<file path="src/rtl/countdown_pkg.sv">
// countdown_pkg: state encoding, digit limits and defaults shared by the countdown timer
package countdown_pkg;
   typedef enum logic [1:0] {S_IDLE, S_RUN, S_PAUSE, S_EXPIRED} state_e;
   localparam logic [3:0] DIGIT_MAX = 4'd9;
   localparam logic [3:0] TENS_MAX = 4'd5;
   localparam int TICK_DIV_DEF = 500000;
   localparam int BLINK_TICKS = 5;
   function automatic logic [3:0] clamp(input logic [3:0] v, input logic [3:0] lim);
      return (v > lim) ? lim : v;
   endfunction
endpackage

</file>
<file path="src/rtl/bcd_down_digit.sv">
// bcd_down_digit: one BCD down-counting digit with load, wrap-to-limit and borrow out
module bcd_down_digit (
   input  logic       clk_main,
   input  logic       reset,
   input  logic       load_i,
   input  logic [3:0] load_val_i,
   input  logic [3:0] limit_i,
   input  logic       borrow_i,
   output logic [3:0] digit_o,
   output logic       borrow_o
);
   logic [3:0] digit_q, digit_d;
   // load wins over decrement; a decrement from zero wraps to the limit and borrows
   always_comb digit_d = load_i ? load_val_i : borrow_i ? ((digit_q == 4'd0) ? limit_i : digit_q - 4'd1) : digit_q;
   // digit register
   always_ff @(posedge clk_main or negedge reset)
      if (!reset) digit_q <= '0;
      else digit_q <= digit_d;
   assign digit_o = digit_q;
   assign borrow_o = borrow_i && (digit_q == 4'd0);
endmodule

</file>
<file path="src/rtl/countdown_timer.sv">
// countdown_timer: M:SS.t countdown with run/pause/clear/load; ALARM_BLINK_EN enables a 0.5 s blinking alarm
module countdown_timer
   import countdown_pkg::*;
#(
   parameter int TICK_DIV = TICK_DIV_DEF,
   parameter int CNT_W = 19
) (
   input  logic       clk_main,
   input  logic       reset,
   input  logic       start,
   input  logic       clear,
   input  logic       load,
   input  logic [3:0] preset_min,
   input  logic [3:0] preset_10s,
   input  logic [3:0] preset_1s,
   output logic [3:0] digit_1min,
   output logic [3:0] digit_10sec,
   output logic [3:0] digit_1sec,
   output logic [3:0] digit_1_10sec,
   output logic       running,
   output logic       expired,
   output logic       alarm
);
   state_e state_q, state_d;
   logic [CNT_W-1:0] presc_q, presc_d;
   logic [15:0] preset_q, preset_d, preset_in, load_val, cnt;
   logic [3:0] dig [4];
   logic [4:0] brw;
   logic presc_end, tick, load_eff, start_eff, load_en;
   assign presc_end = presc_q == CNT_W'(TICK_DIV - 1);
   assign tick = (state_q == S_RUN) && presc_end;
   assign load_eff = load && !clear && (state_q != S_RUN);
   assign start_eff = start && !clear && !load;
   assign load_en = clear || load_eff;
   assign preset_in = {clamp(preset_min, DIGIT_MAX), clamp(preset_10s, TENS_MAX), clamp(preset_1s, DIGIT_MAX), 4'd0};
   assign load_val = !load_en ? '0 : clear ? preset_q : preset_in;
   assign preset_d = load_eff ? preset_in : preset_q;
   assign cnt = {dig[3], dig[2], dig[1], dig[0]};
   assign brw[0] = tick;
   // tenths, seconds, tens, minutes; an underflow out of the minutes pins the count at zero
   for (genvar i = 0; i < 4; i++) begin : g_dig
      bcd_down_digit u_dig (
         .clk_main  (clk_main),
         .reset     (reset),
         .load_i    (load_en || brw[4]),
         .load_val_i(load_val[4*i +: 4]),
         .limit_i   ((i == 2) ? TENS_MAX : DIGIT_MAX),
         .borrow_i  (brw[i]),
         .digit_o   (dig[i]),
         .borrow_o  (brw[i+1])
      );
   end
   assign digit_1_10sec = dig[0];
   assign digit_1sec = dig[1];
   assign digit_10sec = dig[2];
   assign digit_1min = dig[3];
   // state, prescaler and preset registers
   always_ff @(posedge clk_main or negedge reset)
      if (!reset) begin
         state_q <= S_IDLE;
         presc_q <= '0;
         preset_q <= '0;
      end else begin
         state_q <= state_d;
         presc_q <= presc_d;
         preset_q <= preset_d;
      end
   // next state: clear > load > start; the final tick beats a simultaneous start
   always_comb begin
      state_d = state_q;
      if (load_en) state_d = S_IDLE;
      else
         case (state_q)
            S_IDLE:  state_d = (start_eff && cnt != '0) ? S_RUN : S_IDLE;
            S_RUN:   state_d = (tick && cnt == 16'h0001) ? S_EXPIRED : start_eff ? S_PAUSE : S_RUN;
            S_PAUSE: state_d = start_eff ? S_RUN : S_PAUSE;
            default: state_d = state_q;
         endcase
   end
   // prescaler free-runs in RUN and EXPIRED, holds in PAUSE, rests at zero in IDLE
   always_comb presc_d = (load_en || state_q == S_IDLE) ? '0 : (state_q == S_PAUSE) ? presc_q : presc_end ? '0 : presc_q + CNT_W'(1);
   // Moore status outputs
   always_comb begin
      running = state_q == S_RUN;
      expired = state_q == S_EXPIRED;
   end
`ifdef ALARM_BLINK_EN
   logic alarm_q, alarm_d, blink_tick, blink_end;
   logic [2:0] blink_q, blink_d;
   assign blink_tick = (state_q == S_EXPIRED) && presc_end;
   assign blink_end = blink_tick && (blink_q == 3'(BLINK_TICKS - 1));
   // alarm starts high on entering EXPIRED and flips every BLINK_TICKS ticks while there
   always_comb begin
      blink_d = (state_d != S_EXPIRED || state_q != S_EXPIRED || blink_end) ? '0 : blink_tick ? blink_q + 3'd1 : blink_q;
      alarm_d = (state_d != S_EXPIRED) ? 1'b0 : (state_q != S_EXPIRED) ? 1'b1 : blink_end ? ~alarm_q : alarm_q;
   end
   // blink registers
   always_ff @(posedge clk_main or negedge reset)
      if (!reset) begin
         alarm_q <= 1'b0;
         blink_q <= '0;
      end else begin
         alarm_q <= alarm_d;
         blink_q <= blink_d;
      end
   assign alarm = alarm_q;
`else
   assign alarm = expired;
`endif
endmodule

</file>
<file path="config.mk">
export PLATFORM = ihp-sg13g2
export DESIGN_NAME = countdown_timer
export DESIGN_NICKNAME = d
export VERILOG_FILES = /design/src/rtl/countdown_pkg.sv /design/src/rtl/bcd_down_digit.sv /design/src/rtl/countdown_timer.sv
export SDC_FILE = /design/constraint.sdc
export NUM_CORES = 1
export LEC_CHECK = 0
export ABC_AREA = 1
export BUFFER_PORTS_ARGS = -buffer_cell sg13g2_buf_2
export CORE_ASPECT_RATIO = 2
export CORE_MARGIN = 20
export CORE_UTILIZATION = 51
export CTS_CLUSTER_SIZE = 8
export DETAILED_ROUTE_END_ITERATION = 7
export GPL_TIMING_DRIVEN = 0
export PLACE_DENSITY_LB_ADDON = 0.1
export SLEW_MARGIN = 40
export SYNTH_ARGS = -nofsm -noshare
export SYNTH_HDL_FRONTEND = slang
export SYNTH_SLANG_ARGS = --single-unit
</file>
<file path="constraint.sdc">
create_clock -name clk_main -period 1.65 [get_ports clk_main]
set_input_delay 0.2475 -clock clk_main [delete_from_list [all_inputs] [get_ports clk_main]]
set_output_delay 0.2475 -clock clk_main [all_outputs]
set_load 0.02 [all_outputs]
</file>
==> out/qor.csv, run 1 <==
metric,value,unit
fin_util,59.27,%
n_antenna_cell,0,
drt-pass1-iter-count,4,
synth.net_count,383,
holdBufCountCts,0,
htree_levels,3,
yosysTopAreaCell,dfrbpq_1,
antenna_found_initial,0,
cts_root_buffer,buf_4,
fin_tns_setup,0,ns
dieArea,0.01991,mm^2
syn_avg_cell_area,13.77,um^2
ys_ff_latch,48,
finalHoldViolations,0,
ant_nets,0,
final_cells,432,
drv_fanout,0,
max-cap-violations,0,
route.metal3.wl,3.236,mm
die_w,110.3,um
metal2_length,6.379,mm
grt_pass1_vias,2344,
endpoint_kind,flop,
numPortBuffers,34,
gp_congestion,0.4959,
seqPwrFrac,66.5,%
vdd.ir_drop.worst,3.986,mV
io_pins,36,
max-slew-margin-rel,89.66,%
pwr-share-clk,16.9,%
drv_slew,0,
dp_slack,-0.08337,ns
finClkSkew,0.006667,ns
hold_class,input pin to flop,
worstPathRequired,1.78,ns
clock-sinks,48,
finalCriticalPeriod,1.487,ns
p_int,0.002096,W
post-route-drc-count,0,
worstSetupPathType,flop to flop,
dr_wl_metal4,527,um
drt_iter0_drc,173,
syn_area,0.005039,mm^2
die_h,180.6,um
dp_hpwl,8.095,mm
status,finished clean,
layout_commonest_cell,nand2_1,
drt-total-wl,10.14,mm
tightestPinTransition,0.2592,ns
grt_setup_unrepaired,false,
cts_buffers,9,
yosysWarningCount,1,
finalSetupViolations,0,
post-route-period-util,90.10,%
start_util,52.83,%
tap_cells,0,
vias_per_cell,5.845,
layout_common_cells,"59 x nand2_1, 56 x inv_1, 48 x dfrbpq_1",
grt_max_degree,9,
vias,2525,
power.leakage,261.6,nW
drive_gt1_share,20.37,%
synth_cell_type_count,28,
clock_latency,0.24,ns
finalWorstSetupSlack,0.1633,ns
clockBufferDepth,2,
synth_cells,366,
power_frac_comb,16.6,%
grt_pass1_wl,15.57,mm
yosys-top-cells-area,"dfrbpq_1 47%, nand2_1 8.5%, a21oi_1 6.1%",
cp.arrival,1.61,ns
power_density,475.0,mW/mm^2
seq_area_frac_synth,46.67,%
cp_max_fo,8,
wl_per_cell,23.48,um
switching_share,21.93,%
clk_pin_slew,0.05,ns
power,0.002685,W
area_delta_synth_final,12.17,%
p_sw,0.0005887,W
dp_cells,414,
rows,36,
cp-start-kind,flop,
synth_top_area_share,46.67,%
clock.fmax,672.7,MHz
nNetsFinal,451,
core_area,0.009536,mm^2
tritoncts,built,
grt_usage,7.326,%
grt_overflow,0,
power groups by stage:
stage	clock network, W	registers (W)	logic, W
2_1_floorplan	0	0.00183	0.000242
5_1_grt	0.000504	0.00180	0.000496
3_5_place_dp	0	0.00181	0.000438
3_3_place_gp	0	0.00180	0.000421
4_1_cts	0.000467	0.00179	0.000441
6_report	0.000454	0.00179	0.000445
per-layer routing:
layer	track usage (%)	part of all wire, %
Metal5	0	0
Metal4	0.2137	5.2
Metal3	7.770	32
Metal2	23.37	63
critical path, stage by stage (launching register included):
cell	delay, ns
dfrbpq_1	0.22
nand2_2	0.07
nor2b_2	0.07
nand2_2	0.08
nor3_2	0.16
nand3_1	0.17
nand2_2	0.11
nand2_2	0.10
buf_8	0.10
buf_2	0.13
nand2_2	0.05
nand2_2	0.04
nand2_1	0.04
nand2_1	0.05
final cells by class:
type | instances | area, um^2
Timing Repair Buffer | 57 | 479.0
Clock buffer | 9 | 130.6
Inverter | 65 | 395.5
Buffer | 5 | 59.88
Multi-Input combinational cell | 248 | 2235
Fill cell | 563 | 3885
Sequential cell | 48 | 2351
final timing paths:
path,start,endpoint,slack [ns],cells after the start
max in group asynchronous,reset,presc_q[12],0.99,3
setup / recovery,presc_q[3],g_dig[3].u_dig.digit_o[1],0.16,13
hold reg to reg,g_dig[2].u_dig.digit_o[3],g_dig[2].u_dig.digit_o[3],0.31,2
min in group asynchronous,reset,state_q[1],0.33,2
setup reg to reg,presc_q[3],g_dig[3].u_dig.digit_o[1],0.16,13
hold / removal,preset_1s[3],preset_q[7],0.20,3
kinds of logic after synthesis:
| kind of cell | synth area share [%] |
|---|---|
| AO/OA/AOI/OAI | 13.61 |
| AND/OR/NAND/NOR | 29.42 |
| multiplexers | 0.3961 |
| XOR/XNOR | 0.8642 |
| flip-flops | 46.67 |
| buffers and inverters | 9.039 |
per-stage QoR:
stage,instance area (um^2),hold WS (ns)
after CTS,5587,0.1887
after global routing,5652,0.1775
after detailed placement,5449,0.2755
after floorplan,5039,0.2687
final,5652,0.2029
after global placement,5347,0.2770
state kept, by name, summed over array words and instances (netlist names):
register / cells
g_dig.u_dig.digit_o: 16
presc_q: 19
preset_q: 11
state_q: 2
synth_stat cells, drive strengths merged:
library cell and instances:
buf 5, mux2 1, inv 65, nor3 17, nor2b 5, o21ai 29
nand4 4, a21o 7, dfrbpq 48, nand3 21, nand2b 6, a22oi 1
nand2 73, a21oi 35, nor2 44, xnor2 3, nand3b 1, and2 1
timing repair:
action	CTS	global route
gates resized for setup	0	2
setup buffers	1	8
pin swaps	1	3
endpoints found under the setup margin	9	12
No activity file was read; power rests on OpenSTA's default activity.
==> run 2: changes to the inputs <==
- PLACE_DENSITY: unset -> 0.78
- PLACE_DENSITY_LB_ADDON: 0.1 -> unset
==> run 2 against run 1 <==
Against the previous run:
- clock power fell by 0.9%
- first-iteration DRC count fell by 17%
- non-clock buffer count fell by 4
- sequential cell count did not move
- hold slack improved by 0.015 ns
- largest cell class unchanged
- utilization fell by 0.34 points
- critical path depth fell by 1
- critical endpoint is now g_dig[3].u_dig.digit_o[2]
- global-route usage fell by 0.34 points
- sequential share of layout area rose by 0.24 points
- register-to-register slack got worse by 0.02 ns
==> out/qor.csv, run 2 (synthesis results as in run 1) <==
metric,value,unit
r2r_slack,0.15,ns
path_delay_family,simple AND/OR/NAND/NOR gates,
route.metal3.wl,3.177,mm
metal2_length,5.937,mm
area_delta_synth_final,11.52,%
postLayoutCellArea,0.005619,mm^2
grt_pass1_vias,2443,
tightestPinTransition,0.2733,ns
finalSetupViolations,0,
drt-total-wl,9.675,mm
fin_tns_setup,0,ns
max-slew-margin-rel,89.10,%
drive_gt1_share,20.33,%
rows,36,
cp-start-kind,flop,
layout_commonest_cell,nand2_1,
power_frac_comb,16.4,%
gp_congestion,0.4909,
hold_class,input pin to flop,
power.leakage,264.3,nW
max-cap-violations,0,
dieArea,0.01991,mm^2
dr_wl_metal4,560,um
path_depth,12,
worstPathRequired,1.76,ns
power_density,476.0,mW/mm^2
status,finished clean,
holdBufCountCts,0,
cp.arrival,1.62,ns
ff2ff_path_depth,12,
grt_max_degree,9,
dp_hpwl,7.866,mm
slowest_delay,0.23,ns
io_pins,36,
r2r-end,g_dig[3].u_dig.digit_o[2],
grt_setup_unrepaired,false,
clock-sinks,48,
p_sw,0.0005798,W
drv_slew,0,
worstPathCellList,"nor3_2, nand2_2, nor2_1, nand3_1, nand2_2, nand2_2, buf_8, buf_2, nand2_2, nand2_2, nand2_1, nand2_1",
drt_iter0_drc,143,
multi_input_area,0.002232,mm^2
finClkSkew,0.009672,ns
dpl_cell_area,0.005441,mm^2
dp_slack,-0.03612,ns
vias,2540,
finalHoldViolations,0,
start_util,52.83,%
finalWorstSetupSlack,0.1467,ns
endpoint_kind,flop,
vias_per_cell,5.935,
clock_latency,0.23,ns
clock.fmax,665.2,MHz
numPortBuffers,34,
die_w,110.3,um
wl_per_cell,22.61,um
cp_max_fo,8,
core_area,0.009536,mm^2
r2r_start,g_dig[1].u_dig.digit_o[0],
regArea,0.002351,mm^2
ant_nets,0,
grt_overflow,0,
path_buf_inv,2,
critical_path.startpoint,g_dig[1].u_dig.digit_o[0],
antenna_found_initial,0,
switching_share,21.68,%
crit_top_cell,nand2_2,
grt_usage,6.982,%
worstSetupPathType,flop to flop,
post-route-period-util,91.11,%
fin_util,58.92,%
layout_common_cells,"59 x nand2_1, 56 x inv_1, 48 x dfrbpq_1",
seqPwrFrac,66.7,%
drv_fanout,0,
htree_levels,3,
cpMaxStageDelayCell,dfrbpq_1,
finalCriticalPeriod,1.503,ns
grt_pass1_wl,15.16,mm
top_register,presc_q,
vdd.ir_drop.worst,6.390,mV
nNetsFinal,447,
clockBufferDepth,2,
tap_cells,0,
drt-pass1-iter-count,4,
cts_root_buffer,buf_4,
post-route-drc-count,0,
tritoncts,built,
p_int,0.002095,W
critPathCapture,g_dig[3].u_dig.digit_o[2],
fillers,549,
die_h,180.6,um
n_antenna_cell,0,
largest_reg_flops,19,
clk_pin_slew,0.04,ns
holdWs,0.2176,ns
cts_buffers,9,
pwr-share-clk,16.8,%
[run 2: cell types whose count changed in the layout (fill, tap and decap cells not counted), sizes merged]
cell and change:
buf -4
[run 2: area by class of cell]
cell class,instances,share of cell area (%)
Sequential cell,48,41.85
Multi-Input combinational cell,248,39.72
Timing Repair Buffer,53,8.008
Inverter,65,7.039
Clock buffer,9,2.325
Buffer,5,1.066
[run 2: metal layers]
metal | global-route usage [%] | part of all wire, %
Metal5 | 0 | 0
Metal4 | 0.6174 | 5.8
Metal3 | 8.112 | 33
Metal2 | 20.92 | 61
[run 2: how the worst min path moves through the flow]
stage	cells after the start	to	startpoint	slack, ns
2_1_floorplan	2	preset_q[15]	preset_q[15]	0.27
3_3_place_gp	2	preset_q[15]	preset_q[15]	0.28
3_5_place_dp	2	preset_q[15]	preset_q[15]	0.29
4_1_cts	3	preset_q[9]	preset_10s[1]	0.20
5_1_grt	3	preset_q[9]	preset_10s[1]	0.21
6_report	3	preset_q[9]	preset_10s[1]	0.22
[run 2: repair_timing]
item	CTS	global route
pin swaps	1	0
resized for setup	0	2
setup endpoints to repair	4	9
setup buffers	1	5
[run 2: worst min-delay path, cell delays in order]
cell     delay (ns)
buf_2          0.06
nand3_1        0.06
o21ai_1        0.04
[run 2: power by group through the flow]
stage / registers [W] / logic (W) / clock network, W
after detailed placement: 0.00181 / 0.000435 / 0
after global placement: 0.00180 / 0.000416 / 0
after floorplan: 0.00183 / 0.000242 / 0
after global routing: 0.00179 / 0.000490 / 0.000501
final: 0.00178 / 0.000439 / 0.000450
after CTS: 0.00179 / 0.000437 / 0.000462
[run 2: through the flow]
stage,cells,total power [W]
after global routing,428,0.002785
after CTS,423,0.002684
after detailed placement,413,0.002241
after global placement,400,0.002218
after floorplan,366,0.002076
final,428,0.002675
